## src/rtl/clk_div_delay_tune.sv

```systemverilog
// rtl/clk_div_delay_tune.sv - per-channel delay-line tap tuning and bit-slip sequencer
module clk_div_delay_tune #(
    parameter int NUM_CH     = 2,
    parameter int TAP_W      = 8,
    parameter int SLIP_W     = 3,
    parameter int SETTLE_CYC = 4
) (
    input  logic                     CLK,
    input  logic                     RST_N,
    input  logic                     START,
    input  logic [NUM_CH*TAP_W-1:0]  TARGET_TAP,
    input  logic [NUM_CH*SLIP_W-1:0] SLIP_CNT,
    input  logic [NUM_CH-1:0]        DELAY_LINE_OUT_OF_RANGE,
    output logic [NUM_CH-1:0]        DELAY_LINE_LOAD,
    output logic [NUM_CH-1:0]        DELAY_LINE_MOVE,
    output logic [NUM_CH-1:0]        DELAY_LINE_DIR,
    output logic [NUM_CH-1:0]        BIT_SLIP,
    output logic [NUM_CH*TAP_W-1:0]  CUR_TAP,
    output logic                     BUSY,
    output logic                     DONE,
    output logic [NUM_CH-1:0]        ERR
);

    localparam int CH_W = (NUM_CH > 1) ? $clog2(NUM_CH) : 1;

    typedef enum logic [2:0] {
        S_IDLE, S_LOAD, S_SETTLE, S_MOVE, S_SLIP, S_NEXT, S_FINISH
    } state_t;

    state_t                    state_q, state_d;
    logic [CH_W-1:0]           ch_q, ch_d;
    logic [3:0]                cnt_q, cnt_d;
    logic                      after_move_q, after_move_d;
    logic [NUM_CH*TAP_W-1:0]   target_q, target_d;
    logic [NUM_CH*SLIP_W-1:0]  slips_q, slips_d;
    logic [NUM_CH*TAP_W-1:0]   cur_tap_q, cur_tap_d;
    logic [NUM_CH-1:0]         err_q, err_d;
    logic [NUM_CH-1:0]         load_q, load_d;
    logic [NUM_CH-1:0]         move_q, move_d;
    logic [NUM_CH-1:0]         slip_q, slip_d;
    logic [NUM_CH-1:0]         dir_q, dir_d;
    logic                      busy_q, busy_d;
    logic                      done_q, done_d;

    // Current-channel views used by the sequencing decisions
    logic [NUM_CH-1:0]         ch_oh;
    logic [NUM_CH-1:0]         nxt_oh;
    logic [TAP_W-1:0]          cur_tgt;
    logic [TAP_W-1:0]          cur_tap;
    logic [SLIP_W-1:0]         cur_slip;
    logic                      cur_err;
    logic                      cur_oor;
    logic                      err_now;

    // Extract the selected channel's target, tap, slips and range flag
    always_comb begin
        ch_oh    = '0;
        cur_tgt  = '0;
        cur_tap  = '0;
        cur_slip = '0;
        cur_err  = 1'b0;
        cur_oor  = 1'b0;
        for (int n = 0; n < NUM_CH; n++) begin
            if (ch_q == CH_W'(n)) begin
                ch_oh[n] = 1'b1;
                cur_tgt  = target_q[n*TAP_W +: TAP_W];
                cur_tap  = cur_tap_q[n*TAP_W +: TAP_W];
                cur_slip = slips_q[n*SLIP_W +: SLIP_W];
                cur_err  = err_q[n];
                cur_oor  = DELAY_LINE_OUT_OF_RANGE[n];
            end
        end
        // A range violation seen on the deciding cycle must already block the next move
        err_now = cur_err | (after_move_q & cur_oor);
    end

    // Next-state, datapath updates and next values of the registered outputs
    always_comb begin
        state_d      = state_q;
        ch_d         = ch_q;
        cnt_d        = cnt_q;
        after_move_d = after_move_q;
        target_d     = target_q;
        slips_d      = slips_q;
        cur_tap_d    = cur_tap_q;
        err_d        = err_q;

        case (state_q)
            S_IDLE: begin
                if (START) begin
                    target_d  = TARGET_TAP;
                    slips_d   = SLIP_CNT;
                    cur_tap_d = '0;
                    err_d     = '0;
                    ch_d      = '0;
                    state_d   = S_LOAD;
                end
            end
            S_LOAD: begin
                cnt_d        = '0;
                after_move_d = 1'b0;
                state_d      = S_SETTLE;
            end
            S_SETTLE: begin
                if (after_move_q && cur_oor) begin
                    err_d = err_q | ch_oh;
                end
                cnt_d = cnt_q + 4'd1;
                if (cnt_q == 4'(SETTLE_CYC - 1)) begin
                    cnt_d        = '0;
                    after_move_d = 1'b0;
                    if ((cur_tap < cur_tgt) && !err_now) begin
                        state_d = S_MOVE;
                    end else if (cur_slip != '0) begin
                        state_d = S_SLIP;
                    end else begin
                        state_d = S_NEXT;
                    end
                end
            end
            S_MOVE: begin
                for (int n = 0; n < NUM_CH; n++) begin
                    if (ch_oh[n] && (cur_tap_q[n*TAP_W +: TAP_W] != {TAP_W{1'b1}})) begin
                        cur_tap_d[n*TAP_W +: TAP_W] = cur_tap_q[n*TAP_W +: TAP_W] + TAP_W'(1);
                    end
                end
                after_move_d = 1'b1;
                cnt_d        = '0;
                state_d      = S_SETTLE;
            end
            S_SLIP: begin
                for (int n = 0; n < NUM_CH; n++) begin
                    if (ch_oh[n] && (slips_q[n*SLIP_W +: SLIP_W] != '0)) begin
                        slips_d[n*SLIP_W +: SLIP_W] = slips_q[n*SLIP_W +: SLIP_W] - SLIP_W'(1);
                    end
                end
                after_move_d = 1'b0;
                cnt_d        = '0;
                state_d      = S_SETTLE;
            end
            S_NEXT: begin
                cnt_d        = '0;
                after_move_d = 1'b0;
                if (ch_q == CH_W'(NUM_CH - 1)) begin
                    state_d = S_FINISH;
                end else begin
                    ch_d    = ch_q + CH_W'(1);
                    state_d = S_SETTLE;
                end
            end
            S_FINISH: begin
                state_d = S_IDLE;
            end
            default: begin
                state_d = S_IDLE;
            end
        endcase

        nxt_oh = '0;
        for (int n = 0; n < NUM_CH; n++) begin
            nxt_oh[n] = (ch_d == CH_W'(n));
        end

        // Outputs are registered from the next state so they line up with it
        load_d = (state_d == S_LOAD) ? {NUM_CH{1'b1}} : '0;
        move_d = (state_d == S_MOVE) ? nxt_oh : '0;
        slip_d = (state_d == S_SLIP) ? nxt_oh : '0;
        busy_d = (state_d != S_IDLE);
        dir_d  = busy_d ? nxt_oh : '0;
        done_d = (state_d == S_FINISH);
    end

    // State, datapath and output registers with asynchronous clear
    always_ff @(posedge CLK or negedge RST_N) begin
        if (!RST_N) begin
            state_q      <= S_IDLE;
            ch_q         <= '0;
            cnt_q        <= '0;
            after_move_q <= 1'b0;
            target_q     <= '0;
            slips_q      <= '0;
            cur_tap_q    <= '0;
            err_q        <= '0;
            load_q       <= '0;
            move_q       <= '0;
            slip_q       <= '0;
            dir_q        <= '0;
            busy_q       <= 1'b0;
            done_q       <= 1'b0;
        end else begin
            state_q      <= state_d;
            ch_q         <= ch_d;
            cnt_q        <= cnt_d;
            after_move_q <= after_move_d;
            target_q     <= target_d;
            slips_q      <= slips_d;
            cur_tap_q    <= cur_tap_d;
            err_q        <= err_d;
            load_q       <= load_d;
            move_q       <= move_d;
            slip_q       <= slip_d;
            dir_q        <= dir_d;
            busy_q       <= busy_d;
            done_q       <= done_d;
        end
    end

    assign DELAY_LINE_LOAD = load_q;
    assign DELAY_LINE_MOVE = move_q;
    assign DELAY_LINE_DIR  = dir_q;
    assign BIT_SLIP        = slip_q;
    assign CUR_TAP         = cur_tap_q;
    assign ERR             = err_q;
    assign BUSY            = busy_q;
    assign DONE            = done_q;

endmodule

```

## config.mk

```make
export PLATFORM = ihp-sg13g2
export DESIGN_NAME = clk_div_delay_tune
export DESIGN_NICKNAME = d
export VERILOG_FILES = /design/src/rtl/clk_div_delay_tune.sv
export SDC_FILE = /design/constraint.sdc
export NUM_CORES = 1
export LEC_CHECK = 0
export BUFFER_PORTS_ARGS = -buffer_cell sg13g2_buf_2
export CORE_MARGIN = 24
export CORE_UTILIZATION = 51
export CTS_CLUSTER_SIZE = 5
export DETAILED_ROUTE_END_ITERATION = 12
export PLACE_DENSITY_LB_ADDON = 0.3
export SLEW_MARGIN = 20
export SYNTH_ARGS = -nofsm -noshare
export SYNTH_HDL_FRONTEND = slang
export SYNTH_SLANG_ARGS = --single-unit
```

## constraint.sdc

```tcl
create_clock -name CLK -period 1.3 [get_ports CLK]
set_input_delay 0.13 -clock CLK [delete_from_list [all_inputs] [get_ports CLK]]
set_output_delay 0.13 -clock CLK [all_outputs]
set_load 0.03 [all_outputs]
```

==> flow_metrics.py, run 1 <==
metrics = {
    "power": {
        "leakage_nw": 241,
        "power.density_nw_per_um2": 966,
        "power.total_mw": 6.86,
        "ir_drop_mv": 11.6,
    },
    "flow_run": {
        "max_cap_violations": 0,
    },
    "routing": {
        "drcViolationCount": 0,
        "drtPass1Iterations": 4,
        "avgRoutedWirePerCell_um": 24.4,
        "viasPerCell": 5.96,
        "wirelength_um": 11700,
        "vias": 2853,
        "ant_nets": 0,
        "drt-initial-drc-count": 185,
    },
    "min_path": {
        "hold_path_end": "slips_q[2]",
        "holdCritStartpoint": "SLIP_CNT[2]",
        "hold-path-cell-count": 3,
        "hp-class": "in -> reg",
    },
    "die": {
        "die_x_um": 151,
        "die-area_sq_um": 22800,
        "start_util_pct": 53.6,
        "core_area_sq_um": 10100,
        "ios": 55,
        "std_cell_rows": 26,
        "die_y_um": 151,
        "taps": 0,
    },
    "critical_path": {
        "r2r-start": "CUR_TAP[0]",
        "crit_chain": "nand2b_1 > a221oi_1 > nor2b_1 > a221oi_1 > a21o_1 > nor2b_2 > o21ai_1",
        "reg2reg_depth": 7,
        "end_kind": "register",
        "critPathLaunchType": "register",
        "cp_top_family": "compound AO/OA/AOI/OAI gates",
        "cp_max_fo": 4,
        "slowest_delay_ns": 0.21,
        "crit_type": "reg -> reg",
        "crit_buf_inv": 0,
        "crit_path_top_delay_cell": "a221oi_1",
        "cp_data_required_time_ns": 1.52,
        "worstPathArrival_ns": 1.48,
        "r2r_end": "state_q[2]",
        "reg2reg_setup_slack_ns": 0.04,
        "crit_path_frequent_cell": "a221oi_1",
    },
    "sta": {
        "fin_crit_sh_pct": 97.0,
        "tightest_slew_ns": 0.241,
        "fin_skew_ns": 0.00504,
        "rsz0062_at_grt": "true",
        "timing.slew.headroom_pct": 90.4,
        "drv_fanout": 1,
        "drv_slew": 0,
        "hold_viol": 0,
        "clock.fmax_mhz": 793,
        "tns_ns": 0,
        "final-setup-viol-count": 0,
        "finalCriticalPeriod_ns": 1.26,
    },
    "synth": {
        "synth_cell_types": 32,
        "synthTopCellsByArea": "dfrbpq_1, o21ai_1, nand2_1, mux2_1, a21oi_1",
        "synth_top_area_cell": "dfrbpq_1",
        "post-synth-top-count-cell": "dfrbpq_1",
        "syn_area_per_cell_sq_um": 16.3,
        "synth_seq_area_share_pct": 52.5,
        "synth-seq-cells": 58,
        "ys.flop_type": "dfrbpq_1",
        "yosysWarnings": 1,
        "synth_common_cells": "dfrbpq_1, o21ai_1, nand2_1, inv_1",
        "netlist.area_leader.share_pct": 52.5,
        "syn_nets": 359,
        "synthCells": 332,
        "netlist_area_sq_um": 5410,
    },
    "clock_network": {
        "path_clk_slew_ns": 0.03,
        "cts_root_buf": "buf_4",
        "clock_path_buffers": 2,
        "clk_latency_ns": 0.34,
        "cts_buffers": 17,
        "clkSinkCount": 58,
        "htreeDepth": 4,
        "cts_tree": "done",
    },
    "global_route": {
        "use_metal3_pct": 11.0,
        "antenna_found_initial": 0,
        "busiest_layer": "Metal2",
        "grt_pass1_wl_um": 18200,
        "grt_pass1_vias": 2799,
        "grt_usage_pct": 7.37,
        "grt_use_metal4_pct": 0.103,
        "gr-total-overflow": 0,
        "grt_max_degree": 17,
        "gr-usage-metal2_pct": 19.4,
    },
    "layout": {
        "drive_above_1_share_pct": 20.3,
        "final_cells": 479,
        "syn_to_final_growth_pct": 31.0,
        "nNetsFinal": 495,
        "n_antenna_cell": 0,
    },
    "outcome": {
        "violations": "fanout limit",
        "status": "finished, violations left",
    },
    "place": {
        "dp_cells": 421,
        "place_congestion": 0.494,
        "port_buffers": 54,
        "dpl.hpwl_um": 8570,
    },
}
through the flow:
| step | hold slack, ns | cell area [sq um] | utilization [%] | worst slack (ns) |
|---|---|---|---|---|
| 2_1_floorplan | 0.226 | 5420 | - | 0.00829 |
| 3_3_place_gp | 0.292 | 6170 | 61.1 | 0.0958 |
| 3_5_place_dp | 0.297 | 6170 | 61.1 | 0.0466 |
| 4_1_cts | 0.0000900 | 6980 | 69.2 | 0.0211 |
| 5_1_grt | 0.00675 | 7090 | 70.3 | -0.0330 |
| 6_report | 0.0233 | 7090 | 70.3 | 0.0389 |
flip-flops by register name, summed over array words and instances (netlist names), 3 cells and up:
register	count
target_q	16
CUR_TAP	16
state_q	3
slips_q	6
cnt_q	4
tightest hold or removal path, stage by stage:
cell     delay, ns
buf_2         0.06
a21oi_1       0.07
o21ai_1       0.06
routing by layer:
metal | vias to the layer above | routed length, um
Metal1 | 1482 | -
Metal4 | 0 | 261
Metal5 | - | 0
Metal2 | 1322 | 6400
Metal3 | 49 | 5030
placed cells by master, fill, tap and decap left out, drive strengths merged:
cell | Yosys | final
nor2b | 12 | 12
nor3 | 15 | 15
and3 | 2 | 2
nand3 | 13 | 13
xor2 | 2 | 2
nand2b | 9 | 9
mux2 | 11 | 11
dlygate4sd3 | 0 | 24
xnor2 | 1 | 1
nand3b | 4 | 4
nor2 | 22 | 22
o21ai | 47 | 47
and4 | 2 | 2
inv | 27 | 33
and2 | 12 | 12
dfrbpq | 58 | 58
nand4 | 7 | 7
nor4 | 5 | 5
nand2 | 31 | 31
buf | 14 | 131
a21o | 7 | 7
a221oi | 7 | 7
a21oi | 21 | 21
a22oi | 3 | 3
power by group:
group	switching (mW)	internal (mW)
clock network	0.547	1.00
registers	0.310	3.21
logic	1.02	0.762
cells by family after synthesis:
logic type | after synthesis | share of synthesized area (%)
simple gates | 134 | 22.1
flops | 58 | 52.5
buf+inv | 41 | 5.36
xor+xnor | 3 | 0.804
compound gates | 85 | 15.6
mux | 11 | 3.69
worst max path at each step:
stage | start | to | slack (ns) | cells after the start
global route | CUR_TAP[0] | BIT_SLIP[1] | -0.03 | 7
detailed placement | ch_q | BIT_SLIP[0] | 0.05 | 7
global placement | CUR_TAP[0] | state_q[2] | 0.1 | 7
finish | CUR_TAP[0] | state_q[2] | 0.04 | 7
floorplan | CUR_TAP[3] | CUR_TAP[3] | 0.008 | 8
CTS | CUR_TAP[0] | state_q[2] | 0.02 | 7
cell type report:
cell class              count  area [sq um]
fillers                   465          3000
clock buffers              24           443
flip-flops and latches     58          2850
clock inverters             6          32.7
multi-input cells         233          2310
inverters                  27           149
repair buffers            131          1300
what timing repair did:
action	in CTS	in global routing
hold buffers	21	3
setup buffers	0	4
hold endpoints to repair	21	5
setup endpoints to repair	0	13
resized for setup	0	7
Power figures use the tool's default switching activity.
==> inputs of run 2 (changes only) <==
Settings changed: BUFFER_PORTS_ARGS -buffer_cell sg13g2_buf_2 to default, CORE_UTILIZATION 51 to 56, DONT_BUFFER_PORTS from default to 1.
==> run 2 against run 1 <==
- the flow still finishes with violations (fanout limit)
- utilization increased by 2.6 points
- routed wire length decreased by 6.5%
- first-iteration DRC count increased by 29%
- sequential power about the same
- clock-buffer cell count increased by 1
- sequential cell count unchanged
- cell count decreased by 9.6%
- sequential share of layout area increased by 2.2 points
- power decreased by 1.1%
- global-route usage decreased by 0.40 points
- non-clock buffer count decreased by 47
- clock power about the same
- largest power group unchanged
- highest routed layer unchanged
==> flow_metrics.py, run 2 (synthesis gave the netlist of run 1 again) <==
metrics = {
    "outcome": {
        "status": "finished, violations left",
        "violations": "fanout limit",
    },
    "sta": {
        "timing.slew.headroom_pct": 78.4,
        "hold_viol": 0,
        "fin_crit_sh_pct": 96.8,
        "drv_fanout": 3,
        "tns_ns": 0,
        "drv_slew": 0,
        "fin_skew_ns": 0.00475,
        "tightest_slew_ns": 0.541,
        "finalCriticalPeriod_ns": 1.26,
        "final-setup-viol-count": 0,
        "hold_ws_ns": 0.143,
        "setup_ws_ns": 0.0413,
        "rsz0062_at_grt": "true",
        "clock.fmax_mhz": 794,
    },
    "clock_network": {
        "clk_latency_ns": 0.33,
        "htreeDepth": 4,
        "path_clk_slew_ns": 0.03,
        "cts_buffers": 17,
        "cts_root_buf": "buf_4",
        "clock_path_buffers": 2,
        "clkSinkCount": 58,
        "cts_tree": "done",
    },
    "global_route": {
        "antenna_found_initial": 0,
        "gr-total-overflow": 0,
        "grt_max_degree": 59,
        "grt_pass1_vias": 2671,
        "grt_usage_pct": 6.97,
        "grt_pass1_wl_um": 16900,
    },
    "critical_path": {
        "crit_type": "reg -> reg",
        "critPathLaunchType": "register",
        "slowest_delay_ns": 0.22,
        "worstPathArrival_ns": 1.44,
        "cp_data_required_time_ns": 1.48,
        "cp_top_family": "simple AND/OR/NAND/NOR gates",
        "end_kind": "register",
        "cp_max_fo": 8,
        "crit_chain": "and2_1 > a21oi_2 > nand4_1 > a21o_1 > and2_1 > a21o_1 > nor4_2",
        "crit_buf_inv": 0,
        "crit_path_top_delay_cell": "dfrbpq_2",
    },
    "place": {
        "port_buffers": 0,
        "dp_slack_ns": -0.0123,
        "dp_cells": 365,
        "dpl.hpwl_um": 7700,
        "place_congestion": 0.510,
    },
    "routing": {
        "wl_metal4_um": 432,
        "viasPerCell": 6.27,
        "wl_metal2_um": 5540,
        "metal3_length_um": 4950,
        "drcViolationCount": 0,
        "vias": 2716,
        "avgRoutedWirePerCell_um": 25.2,
        "drtPass1Iterations": 4,
        "ant_nets": 0,
        "wirelength_um": 10900,
        "drt-initial-drc-count": 238,
    },
    "layout": {
        "nNetsFinal": 448,
        "final_cells": 433,
        "n_antenna_cell": 0,
        "fillers": 427,
        "layout_commonest_cell": "buf_1",
        "drive_above_1_share_pct": 12.5,
        "syn_to_final_growth_pct": 24.5,
        "final_cell_mix": "buf_1, dfrbpq_1, o21ai_1, inv_1, nand2_1",
    },
    "power": {
        "power.total_mw": 6.78,
        "power.density_nw_per_um2": 1010,
        "ir_drop_mv": 10.7,
        "leakage_nw": 201,
    },
    "die": {
        "ios": 55,
        "die_y_um": 146,
        "taps": 0,
        "core_area_sq_um": 9250,
        "die-area_sq_um": 21400,
        "std_cell_rows": 25,
        "die_x_um": 146,
        "start_util_pct": 58.5,
    },
    "flow_run": {
        "max_cap_violations": 0,
    },
    "min_path": {
        "hp-class": "in -> reg",
    },
}
[run 2: cell count changes in the layout (fill, tap and decap cells not counted), moves of 2 or more]
cell and change:
nor3_1 +2, dlygate4sd3_1 +3, nand2_1 -2, buf_1 +5, nand2_2 +2, dfrbpq_1 -4
nor3_2 -2, dfrbpq_2 +4, nor2b_1 -2, nor2b_2 +2, buf_2 -53
[run 2: final timing paths]
| check | from | to | slack (ns) | cells after the start |
|---|---|---|---|---|
| setup / recovery | ch_q | BIT_SLIP[0] | 0.04 | 7 |
| hold / removal | START | target_q[14] | 0.14 | 3 |
| setup reg to reg | ch_q | BIT_SLIP[0] | 0.04 | 7 |
| hold reg to reg | cnt_q[1] | cnt_q[1] | 0.31 | 1 |
| max in group asynchronous | RST_N | DONE | 0.31 | 3 |
| min in group asynchronous | RST_N | cnt_q[3] | 0.45 | 2 |
[run 2: tightest hold or removal path: cells and delay by family]
kind | cells | cell delay, ns
multiplexers | 1 | 0.11
AND/OR/NAND/NOR | 1 | 0.04
buffers and inverters | 1 | 0.12
[run 2: area by class of cell]
class                      count  area (sq um)  share of cell area, %
clock inverter                 6          32.7                  0.485
multi-input combinational    233          2340                   34.7
timing repair buffer          84           909                   13.5
clock buffer                  25           450                   6.68
inverter                      27           151                   2.23
sequential                    58          2860                   42.4
[run 2: report_power, final]
group	switching (mW)	internal [mW]
clock network	0.548	1.01
logic	0.985	0.701
registers	0.318	3.22
[run 2: per-layer routing]
layer / part of all wire, % / global-route usage, %
Metal4: 4.0 / 0.128
Metal5: 0 / 0
Metal3: 45 / 11.2
Metal2: 51 / 17.3
[run 2: through the flow]
step	utilization (%)	cell area [sq um]
after floorplan	-	5420
after global placement	60.9	5640
after detailed placement	60.9	5640
after CTS	70.5	6520
after global routing	72.8	6740
final	72.8	6740
[run 2: timing repair]
item	in CTS	in global routing
resized for setup	1	19
cloned	0	0
pin swaps	0	15
endpoints found under the hold margin	82	39
hold buffers	24	4
setup buffers	1	8
endpoints found under the setup margin	1	18
==> inputs of run 3 (changes only) <==
Settings changed: BUFFER_PORTS_ARGS from default to -buffer_cell sg13g2_buf_2, CORE_UTILIZATION 56 to 51, CTS_CLUSTER_DIAMETER from default to 150, DONT_BUFFER_PORTS 1 to default, GPL_TIMING_DRIVEN from default to 0.
==> run 3 against run 2 <==
- the run ends with fanout limit, setup timing unresolved
- global-route usage grew 0.45 points
- power grew 3.8%
- clock-buffer cell count is the same
- sequential share of layout area shrank 3.8 points
- sequential power is essentially flat
- clock power is essentially flat
- highest routed layer unchanged
==> flow_metrics.py, run 3 (synthesis gave the netlist of run 1 again) <==
metrics = {
    "die": {
        "core_area_sq_um": 10100,
        "die_y_um": 151,
        "ios": 55,
        "die-area_sq_um": 22800,
        "std_cell_rows": 26,
        "die_x_um": 151,
        "taps": 0,
        "start_util_pct": 53.6,
    },
    "sta": {
        "setup_ws_ns": -0.0532,
        "drv_slew": 0,
        "hold_viol": 0,
        "rsz0062_at_grt": "true",
        "finalCriticalPeriod_ns": 1.35,
        "final-setup-viol-count": 7,
        "drv_fanout": 1,
        "clock.fmax_mhz": 739,
        "fin_skew_ns": 0.00509,
        "tns_ns": -0.195,
        "timing.slew.headroom_pct": 89.6,
        "tightest_slew_ns": 0.261,
        "hold_ws_ns": 0.0204,
        "fin_crit_sh_pct": 104,
    },
    "layout": {
        "drive_above_1_share_pct": 26.8,
        "final_cells": 492,
        "fin_util_pct": 73.4,
        "final_cell_mix": "buf_2, buf_1, o21ai_1, dfrbpq_1",
        "layout_commonest_cell": "buf_2",
        "design_area_sq_um": 7410,
        "nNetsFinal": 507,
        "n_antenna_cell": 0,
        "syn_to_final_growth_pct": 36.9,
    },
    "routing": {
        "drcViolationCount": 0,
        "metal3_length_um": 5290,
        "ant_nets": 0,
        "wirelength_um": 12100,
        "drt-initial-drc-count": 223,
        "wl_metal2_um": 6410,
        "vias": 2909,
        "drtPass1Iterations": 4,
        "wl_metal4_um": 439,
        "top_layer": "Metal4",
        "viasPerCell": 5.91,
        "avgRoutedWirePerCell_um": 24.7,
    },
    "power": {
        "leakage_nw": 228,
        "ir_drop_mv": 12.1,
        "power.total_mw": 7.04,
        "power.density_nw_per_um2": 950,
    },
    "critical_path": {
        "end_kind": "register",
        "worstPathArrival_ns": 1.56,
        "r2r-start": "CUR_TAP[0]",
        "reg2reg_setup_slack_ns": -0.05,
        "r2r_end": "state_q[2]",
        "reg2reg_depth": 8,
        "crit_type": "reg -> reg",
        "cp_max_fo": 4,
        "critPathLaunchType": "register",
        "cp_data_required_time_ns": 1.51,
    },
    "outcome": {
        "status": "finished, violations left",
        "violations": "fanout limit, setup timing",
    },
    "flow_run": {
        "max_cap_violations": 0,
    },
    "global_route": {
        "grt_max_degree": 17,
        "antenna_found_initial": 0,
        "grt_pass1_vias": 2904,
        "gr-total-overflow": 0,
        "grt_pass1_wl_um": 18600,
        "grt_usage_pct": 7.42,
    },
    "min_path": {
        "hp-class": "in -> reg",
        "hold_path_end": "slips_q[1]",
        "holdCritStartpoint": "SLIP_CNT[1]",
        "hold-path-cell-count": 3,
    },
    "clock_network": {
        "cts_buffers": 17,
        "path_clk_slew_ns": 0.03,
        "cts_root_buf": "buf_4",
        "clock_path_buffers": 2,
        "clk_latency_ns": 0.33,
        "cts_tree": "done",
        "htreeDepth": 4,
        "clkSinkCount": 58,
    },
    "place": {
        "place_congestion": 0.483,
        "dp_slack_ns": -0.327,
        "port_buffers": 54,
        "dp_cells": 408,
        "dpl.hpwl_um": 8550,
        "place_area_sq_um": 6070,
    },
}
## run 3: changes by cell type in the layout (fill, tap and decap cells not counted), moves of 2 or more
cell | before | now
buf_2 | 5 | 62
nor2_2 | 3 | 8
nor3_2 | 1 | 4
nor3_1 | 14 | 11
buf_8 | 16 | 26
dlygate4sd3_1 | 27 | 21
buf_1 | 58 | 56
nor2_1 | 19 | 14
## run 3: how the worst max path moves through the flow
| stage | from | end | depth (start not counted) |
|---|---|---|---|
| global placement | state_q[0] | BIT_SLIP[1] | 9 |
| detailed placement | state_q[0] | BIT_SLIP[1] | 11 |
| global route | ch_q | state_q[2] | 8 |
| CTS | ch_q | BIT_SLIP[1] | 9 |
| floorplan | CUR_TAP[3] | CUR_TAP[3] | 8 |
| finish | CUR_TAP[0] | state_q[2] | 8 |
## run 3: metal layers
| metal | vias to the layer above | GRT usage, % |
|---|---|---|
| Metal1 | 1513 | - |
| Metal5 | - | 0 |
| Metal2 | 1328 | 18.8 |
| Metal4 | 0 | 0.0410 |
| Metal3 | 68 | 11.7 |
## run 3: cell type report
type / count / area [sq um]
clock inverter: 6 / 32.7
fill: 439 / 2680
clock buffer: 25 / 450
timing repair buffer: 131 / 1370
inverter: 27 / 156
multi-input combinational: 233 / 2390
sequential: 58 / 2860
buffer: 12 / 149
## run 3: worst max-delay path: stages, from the launching register on
cell      delay (ns)
dfrbpq_2        0.19
nand2b_1        0.09
a221oi_1        0.17
buf_1           0.13
nor2b_2         0.04
a221oi_1        0.19
a21o_1          0.17
nor2b_2         0.17
o21ai_1         0.09
## run 3: timing repair
action,CTS,global route
endpoints found under the hold margin,18,3
setup buffers,16,20
resized for setup,40,24
pin swaps,14,25
setup endpoints to repair,45,44
hold buffers,18,3
gates cloned,0,0
## run 3: power by group
part	total (mW)	switching (mW)	internal, mW
Sequential	3.56	0.334	3.22
Clock	1.55	0.541	1.01
Combinational	1.93	1.06	0.875
